--- config.mk ---
export PLATFORM = ihp-sg13g2
export DESIGN_NAME = cordic_cos_sin_parallel_flat
export DESIGN_NICKNAME = d
export VERILOG_FILES = /design/src/rtl/cordic_cos_sin_parallel_pkg.sv /design/src/rtl/cordic_cos_sin_parallel_if.sv /design/src/rtl/cordic_cos_sin_parallel_stage.sv /design/src/rtl/cordic_cos_sin_parallel.sv /design/src/flat_wrapper.sv
export SDC_FILE = /design/constraint.sdc
export NUM_CORES = 2
export LEC_CHECK = 0
export BUFFER_PORTS_ARGS = -buffer_cell sg13g2_buf_2
export CAP_MARGIN = 10
export CORE_MARGIN = 20
export CORE_UTILIZATION = 50
export DETAILED_ROUTE_END_ITERATION = 8
export HOLD_SLACK_MARGIN = 0.06
export PLACE_DENSITY = 0.67
export SYNTH_ARGS = -nofsm -noshare
export SYNTH_HDL_FRONTEND = slang
export SYNTH_SLANG_ARGS = --single-unit
export TNS_END_PERCENT = 5
--- constraint.sdc ---
create_clock -name clk -period 2.7 [get_ports clk]
set_input_delay 0 -clock clk [delete_from_list [all_inputs] [get_ports clk]]
set_output_delay 0 -clock clk [all_outputs]
set_load 0.03 [all_outputs]
--- src/rtl/cordic_cos_sin_parallel_pkg.sv ---
// Shared CORDIC constants: default widths plus elaboration-time generators
// for the arctangent table and the gain-compensated start value XK.
package cordic_pkg;

   localparam int PHI_WDT_DEF = 18;
   localparam int N_DEF       = 13;
   localparam real PI         = 3.14159265358979323846;

   function automatic real pow2(input int e);
      real r;
      r = 1.0;
      for (int k = 0; k < e; k++) r = r * 2.0;
      return r;
   endfunction

   // A[i] = round(atan(2^-i) * 2^w / (2*pi)), in phase-code units
   function automatic int atan_const(input int i, input int w);
      real r;
      r = $atan(1.0 / pow2(i)) * pow2(w) / (2.0 * PI);
      return $rtoi(r + 0.5);
   endfunction

   // XK = round(2^w * prod_{i<n} 1/sqrt(1 + 2^-2i))
   function automatic int xk_const(input int n, input int w);
      real k;
      real p;
      k = 1.0;
      p = 1.0;
      for (int i = 0; i < n; i++) begin
         k = k / $sqrt(1.0 + p * p);
         p = p * 0.5;
      end
      return $rtoi(k * pow2(w) + 0.5);
   endfunction

endpackage

--- src/rtl/cordic_cos_sin_parallel_if.sv ---
// Control, angle and result signals of the CORDIC cos/sin block.
interface cordic_cos_sin_parallel_if
   import cordic_pkg::*;
#(
   parameter int PHI_WDT = PHI_WDT_DEF
);
   logic                      sclr;
   logic                      en;
   logic                      st;
   logic        [PHI_WDT-1:0] phi;
   logic                      rdy;
   logic signed [PHI_WDT-1:0] cos;
   logic signed [PHI_WDT-1:0] sin;

   modport master (output sclr, en, st, phi, input rdy, cos, sin);
   modport slave  (input sclr, en, st, phi, output rdy, cos, sin);
endinterface

--- src/rtl/cordic_cos_sin_parallel_stage.sv ---
// One registered CORDIC micro-rotation with a fixed shift and arctangent constant.
module cordic_stage
   import cordic_pkg::*;
#(
   parameter int XW    = PHI_WDT_DEF + 2,
   parameter int ZW    = PHI_WDT_DEF + 1,
   parameter int SHIFT = 0,
   parameter int ATAN  = 0
) (
   input  logic                 clk,
   input  logic                 reset,
   input  logic                 sclr,
   input  logic                 en,
   input  logic signed [XW-1:0] x_in,
   input  logic signed [XW-1:0] y_in,
   input  logic signed [ZW-1:0] z_in,
   input  logic                 neg_in,
   input  logic                 v_in,
   output logic signed [XW-1:0] x_out,
   output logic signed [XW-1:0] y_out,
   output logic signed [ZW-1:0] z_out,
   output logic                 neg_out,
   output logic                 v_out
);
   localparam logic signed [ZW-1:0] A = ZW'(ATAN);

   logic signed [XW-1:0] x_d, x_q, y_d, y_q;
   logic signed [ZW-1:0] z_d, z_q;
   logic                 neg_d, neg_q, v_d, v_q;

   always_comb begin
      // NOTE: every _d starts from its held value so no path through this block infers a latch.
      x_d   = x_q;
      y_d   = y_q;
      z_d   = z_q;
      neg_d = neg_q;
      v_d   = v_q;
      if (sclr) begin
         x_d   = '0;
         y_d   = '0;
         z_d   = '0;
         neg_d = 1'b0;
         v_d   = 1'b0;
      end else if (en) begin
         neg_d = neg_in;
         v_d   = v_in;
         // Rotate toward z = 0; arithmetic shifts truncate, no rounding here.
         if (!z_in[ZW-1]) begin
            x_d = x_in - (y_in >>> SHIFT);
            y_d = y_in + (x_in >>> SHIFT);
            z_d = z_in - A;
         end else begin
            x_d = x_in + (y_in >>> SHIFT);
            y_d = y_in - (x_in >>> SHIFT);
            z_d = z_in + A;
         end
      end
   end

   // NOTE: state flops use non-blocking assignments so all stages update from pre-edge values.
   always_ff @(posedge clk or negedge reset) begin
      if (!reset) begin
         x_q   <= '0;
         y_q   <= '0;
         z_q   <= '0;
         neg_q <= 1'b0;
         v_q   <= 1'b0;
      end else begin
         x_q   <= x_d;
         y_q   <= y_d;
         z_q   <= z_d;
         neg_q <= neg_d;
         v_q   <= v_d;
      end
   end

   assign x_out   = x_q;
   assign y_out   = y_q;
   assign z_out   = z_q;
   assign neg_out = neg_q;
   assign v_out   = v_q;

endmodule

--- src/rtl/cordic_cos_sin_parallel.sv ---
// Fully pipelined CORDIC cos/sin: quadrant fold, N micro-rotation stages,
// then sign restore, round-half-up and saturation. One angle per enabled clock.
module cordic_cos_sin_parallel
   import cordic_pkg::*;
#(
   parameter int N       = N_DEF,
   parameter int PHI_WDT = PHI_WDT_DEF
) (
   input  logic                       clk,
   input  logic                       reset,
   cordic_cos_sin_parallel_if.slave   bus
);
   localparam int W  = PHI_WDT;
   localparam int XW = W + 2;
   localparam int ZW = W + 1;

   localparam logic signed [XW-1:0] XK       = XW'(xk_const(N, W));
   localparam logic        [W-1:0]  HALF_TURN = {1'b1, {(W-1){1'b0}}};
   localparam logic signed [XW+1:0] OUT_MAX   = (XW+2)'((1 <<< (W-1)) - 1);

   // Stage 0: fold [pi/2, 3pi/2) onto [-pi/2, pi/2) and remember to negate later.
   logic signed [ZW-1:0] z0_d, z0_q;
   logic                 neg0_d, neg0_q, v0_d, v0_q;
   logic        [W-1:0]  phi_rot;
   logic                 wrap;

   always_comb begin
      z0_d    = z0_q;
      neg0_d  = neg0_q;
      v0_d    = v0_q;
      wrap    = bus.phi[W-1] ^ bus.phi[W-2];
      phi_rot = wrap ? bus.phi + HALF_TURN : bus.phi;
      if (bus.sclr) begin
         z0_d   = '0;
         neg0_d = 1'b0;
         v0_d   = 1'b0;
      end else if (bus.en) begin
         v0_d = bus.st;
         if (bus.st) begin
            neg0_d = wrap;
            z0_d   = {phi_rot[W-1], phi_rot};
         end
      end
   end

   always_ff @(posedge clk or negedge reset) begin
      if (!reset) begin
         z0_q   <= '0;
         neg0_q <= 1'b0;
         v0_q   <= 1'b0;
      end else begin
         z0_q   <= z0_d;
         neg0_q <= neg0_d;
         v0_q   <= v0_d;
      end
   end

   // Stages 1..N: x starts at the gain-compensated constant, y at zero.
   logic signed [XW-1:0] x_s   [0:N];
   logic signed [XW-1:0] y_s   [0:N];
   logic signed [ZW-1:0] z_s   [0:N];
   logic                 neg_s [0:N];
   logic                 v_s   [0:N];

   assign x_s[0]   = XK;
   assign y_s[0]   = '0;
   assign z_s[0]   = z0_q;
   assign neg_s[0] = neg0_q;
   assign v_s[0]   = v0_q;

   for (genvar i = 0; i < N; i++) begin : g_stage
      cordic_stage #(
         .XW    (XW),
         .ZW    (ZW),
         .SHIFT (i),
         .ATAN  (atan_const(i, W))
      ) u_stage (
         .clk     (clk),
         .reset   (reset),
         .sclr    (bus.sclr),
         .en      (bus.en),
         .x_in    (x_s[i]),
         .y_in    (y_s[i]),
         .z_in    (z_s[i]),
         .neg_in  (neg_s[i]),
         .v_in    (v_s[i]),
         .x_out   (x_s[i+1]),
         .y_out   (y_s[i+1]),
         .z_out   (z_s[i+1]),
         .neg_out (neg_s[i+1]),
         .v_out   (v_s[i+1])
      );
   end

   // 1.0 = 2^W inside the datapath, full scale = 2^(W-1)-1 at the output.
   function automatic logic signed [W-1:0] round_sat(input logic signed [XW-1:0] v,
                                                     input logic flip);
      logic signed [XW+1:0] t;
      t = {{2{v[XW-1]}}, v};
      if (flip) t = -t;
      t = (t + (XW+2)'(1)) >>> 1;
      if (t > OUT_MAX)       t = OUT_MAX;
      else if (t < -OUT_MAX) t = -OUT_MAX;
      return t[W-1:0];
   endfunction

   logic                 rdy_d, rdy_q;
   logic signed [W-1:0]  cos_d, cos_q, sin_d, sin_q;

   always_comb begin
      rdy_d = rdy_q;
      cos_d = cos_q;
      sin_d = sin_q;
      if (bus.sclr) begin
         rdy_d = 1'b0;
         cos_d = '0;
         sin_d = '0;
      end else if (bus.en) begin
         rdy_d = v_s[N];
         if (v_s[N]) begin
            cos_d = round_sat(x_s[N], neg_s[N]);
            sin_d = round_sat(y_s[N], neg_s[N]);
         end
      end
   end

   always_ff @(posedge clk or negedge reset) begin
      if (!reset) begin
         rdy_q <= 1'b0;
         cos_q <= '0;
         sin_q <= '0;
      end else begin
         rdy_q <= rdy_d;
         cos_q <= cos_d;
         sin_q <= sin_d;
      end
   end

   assign bus.rdy = rdy_q;
   assign bus.cos = cos_q;
   assign bus.sin = sin_q;

endmodule

--- src/flat_wrapper.sv ---
// flat-port wrapper written by rule: the top's interface ports become plain ports
module cordic_cos_sin_parallel_flat import cordic_pkg::*;
#(
   parameter int N       = N_DEF,
   parameter int PHI_WDT = PHI_WDT_DEF
)
  (clk, reset, bus_sclr, bus_en, bus_st, bus_phi, bus_rdy, bus_cos, bus_sin);
  cordic_cos_sin_parallel_if #(.PHI_WDT(PHI_WDT)) bus_i ();
  input  logic clk;
  input  logic reset;
  input wire logic [$bits(bus_i.sclr)-1:0] bus_sclr;
  input wire logic [$bits(bus_i.en)-1:0] bus_en;
  input wire logic [$bits(bus_i.st)-1:0] bus_st;
  input wire logic [$bits(bus_i.phi)-1:0] bus_phi;
  output wire logic [$bits(bus_i.rdy)-1:0] bus_rdy;
  output wire logic [$bits(bus_i.cos)-1:0] bus_cos;
  output wire logic [$bits(bus_i.sin)-1:0] bus_sin;
  assign bus_i.sclr = bus_sclr;
  assign bus_i.en = bus_en;
  assign bus_i.st = bus_st;
  assign bus_i.phi = bus_phi;
  assign bus_rdy = bus_i.rdy;
  assign bus_cos = bus_i.cos;
  assign bus_sin = bus_i.sin;
  cordic_cos_sin_parallel #(.N(N), .PHI_WDT(PHI_WDT)) u_core (.clk(clk), .reset(reset), .bus(bus_i));
endmodule
-- After elaboration in Yosys (flattened, before gate mapping)
Index checks and enable logic that the tools add are counted.
- flip-flop bits (word level): 832
- input bits: 23
- logic and storage cells: 351
- add/subtract/negate cells: 77
- magnitude comparators: 4
- multiplexer cells: 194
- bitwise gates (word level): 1
- reductions and logical operators: 5
- operators by type and width (kind ; number):
    two-way mux 20 bit ; 77
    two-way mux 19 bit ; 39
    two-way mux 18 bit ; 11
    two-way mux 22 bit ; 8
    two-way mux 1 bit ; 59
    adder 22 x 2 -> 22 bit (second input constant) ; 2
    negation 20 -> 22 bit ; 2
    greater-than comparator 21 x 18 -> 1 bit (second input constant) ; 2
    less-than comparator 21 x 18 -> 1 bit (second input constant) ; 2
    adder 20 x 10 -> 20 bit ; 2
    adder 20 x 11 -> 20 bit ; 2
    adder 20 x 12 -> 20 bit ; 2
    adder 20 x 13 -> 20 bit ; 2
    adder 20 x 14 -> 20 bit ; 2
    adder 20 x 15 -> 20 bit ; 2
    adder 20 x 16 -> 20 bit ; 2
    adder 20 x 17 -> 20 bit ; 2
    adder 20 x 18 -> 20 bit ; 2
    adder 20 x 19 -> 20 bit ; 2
    adder 20 x 8 -> 20 bit ; 2
    adder 20 x 9 -> 20 bit ; 2
    subtractor 20 x 10 -> 20 bit ; 2
    subtractor 20 x 11 -> 20 bit ; 2
    subtractor 20 x 12 -> 20 bit ; 2
    other kinds (37) ; 49

-- Longest topological paths before layout
- depth in word-level cells: 12
- mapped depth: 23
- mapped depth without buffers: 15

-- Modules after synthesis
Synthesis repeated with hierarchy kept, for this count alone.
- cells, all modules: 11745
- area total of the unflattened synthesis: 148812.8 um2
- by module, submodules not included (module ; instances ; cells each ; area each (um2)):
    cordic_stage (u_core.g_stage[2].u_stage) ; 1 ; 985 ; 11943.5
    cordic_stage (u_core.g_stage[8].u_stage) ; 1 ; 973 ; 11887.2
    cordic_stage (u_core.g_stage[3].u_stage) ; 1 ; 928 ; 11568.0
    cordic_stage (u_core.g_stage[4].u_stage) ; 1 ; 925 ; 11395.5
    cordic_stage (u_core.g_stage[1].u_stage) ; 1 ; 904 ; 11307.0
    cordic_stage (u_core.g_stage[5].u_stage) ; 1 ; 889 ; 11207.0
    cordic_stage (u_core.g_stage[6].u_stage) ; 1 ; 837 ; 10668.1
    cordic_stage (u_core.g_stage[9].u_stage) ; 1 ; 822 ; 10664.3
    cordic_stage (u_core.g_stage[7].u_stage) ; 1 ; 853 ; 10648.0
    cordic_stage (u_core.g_stage[0].u_stage) ; 1 ; 820 ; 10303.6
    cordic_stage (u_core.g_stage[10].u_stage) ; 1 ; 790 ; 10145.5
    cordic_stage (u_core.g_stage[11].u_stage) ; 1 ; 736 ; 9837.1
    cordic_stage (u_core.g_stage[12].u_stage) ; 1 ; 734 ; 9648.4
    cordic_cos_sin_parallel ; 1 ; 549 ; 7589.5

-- Least setup slack after synthesis
No wires, ideal clock.
- kind: flip-flop to flip-flop
- start point: register u_core.g_stage[5].u_stage.y_q[8]
- end point: register u_core.g_stage[6].u_stage.x_q[15]
- library setup time: 0.120 ns
- arrival: 2.434 ns
- required time: 2.580 ns
- slack: 0.146 ns
- stages on the path, launching flop included: 21
- path buffers: 5
- path through: dfrbpq_1 > buf_16 > or4_1 > buf_4 > nor4_2 > and2_1 > buf_8 > nor2b_2 > buf_4 > a21oi_1 > xnor2_1 > and2_1 > a21oi_1 > nand2b_1 > nor4_2 > a21o_1 > and3_2 > buf_8 > nor3_1 > or4_1 > nand3_1
- word-level cells in the longest chain between the ends: 4
- elaborated cells between the ends (all ways): 5
- RTL lines (element ; RTL line ; text):
    start: declaration ; cordic_cos_sin_parallel_stage.sv:27 ; logic signed [XW-1:0] x_d, x_q, y_d, y_q;
    start signal: assignment ; cordic_cos_sin_parallel_stage.sv:70 ; y_q <= y_d;
    subtractor 20 x 14 -> 20 bit or adder 20 x 14 -> 20 bit (tied branches) ; cordic_cos_sin_parallel_stage.sv:49, cordic_cos_sin_parallel_stage.sv:53 ;
    two-way mux 20 bit (*) ; cordic_cos_sin_parallel_stage.sv:48 ; if (!z_in[ZW-1]) begin
    two-way mux 20 bit (*) ; cordic_cos_sin_parallel_stage.sv:44 ; end else if (en) begin
    two-way mux 20 bit (*) ; cordic_cos_sin_parallel_stage.sv:38 ; if (sclr) begin
    end signal: assignment ; cordic_cos_sin_parallel_stage.sv:63 ; x_q <= '0;
    end signal: assignment ; cordic_cos_sin_parallel_stage.sv:69 ; x_q <= x_d;
    end: declaration ; cordic_cos_sin_parallel_stage.sv:27 ;
Mark *: on every way between the ends. The rest lies on a longest branch, timed or not. The select of a mux whose other input is x is not followed.
A chain may end at the register's enable or synchronous reset.

-- Final worst setup path
- start point: register u_core.g_stage[3].u_stage.y_q[4]
- end point: register u_core.g_stage[4].u_stage.x_q[19]
- word-level cells in the longest chain between the ends: 4
- elaborated cells between the ends (all ways): 5
- RTL lines (element ; RTL line):
    start: declaration ; cordic_cos_sin_parallel_stage.sv:27
    start signal: assignment ; cordic_cos_sin_parallel_stage.sv:70
    subtractor 20 x 16 -> 20 bit or adder 20 x 16 -> 20 bit (tied branches) ; cordic_cos_sin_parallel_stage.sv:49, cordic_cos_sin_parallel_stage.sv:53
    two-way mux 20 bit (*) ; cordic_cos_sin_parallel_stage.sv:48
    two-way mux 20 bit (*) ; cordic_cos_sin_parallel_stage.sv:44
    two-way mux 20 bit (*) ; cordic_cos_sin_parallel_stage.sv:38
    end signal: assignment ; cordic_cos_sin_parallel_stage.sv:63
    end signal: assignment ; cordic_cos_sin_parallel_stage.sv:69
    end: declaration ; cordic_cos_sin_parallel_stage.sv:27
Marks and branches as above.

==> qor.csv <==
metric,value,unit
total wire length,244000,um
DRC Markers,0,
Worst Path Max Fanout,7,
I/O Buffers,59,
PnR Total Power,0.0696,W
vias in the first global route,56600,
GRT Residual Overflow,0,
Synth-to-Final Area Change,3.21,%
Initial Util,50.4,%
post-DP HPWL,196000,um
outcome,"complete, but fails checks",
WL per Instance,26.8,um
Core Box Area,232000,um2
wire length on Metal2,126000,um
io pins,60,
setup violators final,0,
Metal4 WL,12600,um
Tap Cells,0,
initial DRC count,3638,
Worst EP arrival,2860,ps
gr usage total,11.1,%
H-Tree Level Count,4,
Max IR drop VDD,0.0266,V
CTS Buffer Depth,3,
Power Density,576,nW/um2
Least-Margin Pin Slew,641,ps
# diodes,0,
Die H,524,um
remaining antenna violation count after routing,0,
share of layout cells above drive strength 1,5.03,%
CP Data Required Time,2930,ps
die width,524,um
final non-filler cell total,9117,
global-route wire length before repair,377000,um
max-fanout violation count,1,
number of detailed-route iterations in the first pass,5,
Hold Fails Final Rpt,0,
FP Rows,127,
placed cells,8902,
Synthesis Warnings,1,
Post-Syn Area,117000,um2
crit start category,flip-flop,
synth unique cells,40,
Clock Sink Count,753,
Clock transition at path regs,20,ps
via/cell ratio,6.54,
Achievable Freq,0.381,GHz
post-synthesis sequential area ratio,31.5,%
failing checks,max-fanout violations,
crit end category,flip-flop,
Slew Limit Fails,0,
Vias,59600,
P_leak,7520,nW
pin count of the biggest net entering global routing,17,
Post-Syn Area per Cell,12.8,um2
Slew headroom,74.4,%
GPL Wtd Cong,0.505,
critical path type,reg2reg,
synthesized flop and latch total,753,
Root Buffer,buf_16,
Final period util,97.2,%
FILL cells,13500,
Max-cap violations,0,
nets,9139,
Skew-Pair Late Insertion Delay,370,ps
RSZ-0062 raised after global routing,yes,
minimum clock period,2620,ps
Hold/Removal Path Class,in2reg,
syn nets,9168,
Synth Instances,9145,
Layout Skew,13.5,ps
die area,274000,um2
initial antenna violation count,2,
wire length on Metal3,105000,um
CTS tree,done,
total CTS buffers,112,
-- area by class of cell --
cell class                 instances  area (um2)  area share [%]
multi-input combinational       6544       66500            55.0
clock buffer                     114        5170            4.28
clock inverter                     1        5.44         0.00451
inverter                         513        2810            2.33
sequential                       753       36900            30.6
timing repair buffer            1192        9390            7.78
-- critical path, stage by stage, from the launching register on --
cell	delay [ps]
dfrbpq_2	210
or4_1	270
buf_8	110
nor2_2	70
mux2_1	170
a221oi_1	150
o21ai_1	170
nand4_1	80
nand4_1	180
a221oi_1	180
buf_2	140
o21ai_1	90
a221oi_1	140
or2_1	150
mux2_1	190
xnor2_1	100
o21ai_1	80
-- cells in the mapped netlist, drive strengths merged --
| cell | n | area, um2 |
|---|---|---|
| buf | 1333 | 11200 |
| nor2 | 1048 | 7630 |
| xnor2 | 910 | 13200 |
| a21oi | 799 | 7310 |
| nand2 | 768 | 5580 |
| dfrbpq | 753 | 36900 |
| o21ai | 677 | 6140 |
| inv | 513 | 2810 |
| a22oi | 338 | 3670 |
| nor3 | 285 | 2690 |
| xor2 | 241 | 3500 |
| nand3 | 201 | 1820 |
| nor2b | 185 | 1680 |
| and2 | 170 | 1540 |
| nand2b | 164 | 1490 |
| or2 | 113 | 1030 |
| a21o | 103 | 1310 |
| a221oi | 92 | 1340 |
| nor4 | 91 | 1260 |
| nand4 | 81 | 882 |
| and3 | 74 | 940 |
| mux2 | 74 | 1340 |
| or3 | 49 | 622 |
| nand3b | 35 | 445 |
| or4 | 26 | 377 |
| and4 | 20 | 290 |
| dlygate4sd2 | 2 | 29.0 |
-- registers in the layout, summed over array words and instances (netlist names) --
name and flops:
u_core.bus.rdy 1, u_core.g_stage.u_stage.v_out 13, u_core.v0_q 1, u_core.g_stage.u_stage.y_out 233, u_core.g_stage.u_stage.x_out 231, u_core.bus.sin 18, u_core.g_stage.u_stage.z_out 207, u_core.neg0_q 1
u_core.z0_q 17, u_core.bus.cos 18, u_core.g_stage.u_stage.neg_out 13
-- stage by stage --
| step | TNS, ps | worst slack (ps) | cell area, um2 | utilization [%] | hold WS [ps] |
|---|---|---|---|---|---|
| floorplan | 0 | 146 | 117000 | - | 97.0 |
| global placement | 0 | 17.0 | 114000 | 49.2 | 179 |
| detailed placement | -137 | -55.5 | 114000 | 49.2 | 181 |
| CTS | -2.38 | -1.69 | 120000 | 51.6 | 85.8 |
| global route | -1970 | -85.1 | 121000 | 52.1 | 114 |
| finish | 0 | 75.9 | 121000 | 52.1 | 196 |
-- power breakdown --
group          switching (W)  internal (W)
clock                0.00342       0.00613
sequential           0.00268        0.0193
combinational         0.0218        0.0162
total                 0.0279        0.0416
-- cell usage in the layout, fill, tap and decap left out, types with 25 or more instances in the layout --
master and instances:
nor2_1 1035, buf_1 975, xnor2_1 910, a21oi_1 776
nand2_1 763, dfrbpq_1 737, o21ai_1 677, inv_1 502
a22oi_1 338, nor3_1 261, xor2_1 241, nand3_1 201
nor2b_1 178, buf_2 173, and2_1 167, nand2b_1 164
buf_16 114, or2_1 109, a21o_1 102, a221oi_1 92
nand4_1 81, mux2_1 74, and3_1 71, nor4_1 50
or3_1 49, nor4_2 41, nand3b_1 35, or4_1 26
dlygate4sd3_1 25
-- what timing repair did --
action	4_1_cts	5_1_grt
hold buffers	25	0
setup buffers	0	76
gates cloned	0	0
resized for setup	5	123
pin swaps	2	98
endpoints found under the setup margin	7	179
hold endpoints to repair	39	0
-- final timing paths --
kind                                                     from                                  end  slack (ps)  cells after the start
max in group asynchronous                               reset   u_core.g_stage[1].u_stage.z_out[6]        1330                      6
min                                                bus_phi[1]                       u_core.z0_q[1]         200                      4
max                        u_core.g_stage[3].u_stage.y_out[4]  u_core.g_stage[4].u_stage.x_out[19]          80                     16
max reg2reg                u_core.g_stage[3].u_stage.y_out[4]  u_core.g_stage[4].u_stage.x_out[19]          80                     16
min in group asynchronous                               reset   u_core.g_stage[3].u_stage.x_out[2]         500                      3
min reg2reg                                u_core.bus.cos[16]                   u_core.bus.cos[16]         280                      2
-- cells by family after synthesis --
| group | share of synthesized area (%) |
|---|---|
| XOR/XNOR | 14.3 |
| AO/OA/AOI/OAI | 16.9 |
| AND/OR/NAND/NOR | 24.2 |
| flip-flops | 31.5 |
| buffers and inverters | 12.0 |
| multiplexers | 1.15 |
-- layer usage --
layer / share of wire, % / vias up / track usage [%]
Metal1: - / 30300 / -
Metal2: 52 / 27300 / 27.8
Metal3: 43 / 1988 / 17.4
Metal4: 5.2 / 26 / 0.259
Metal5: 0.12 / - / 0
Power figures use the tool's default switching activity.
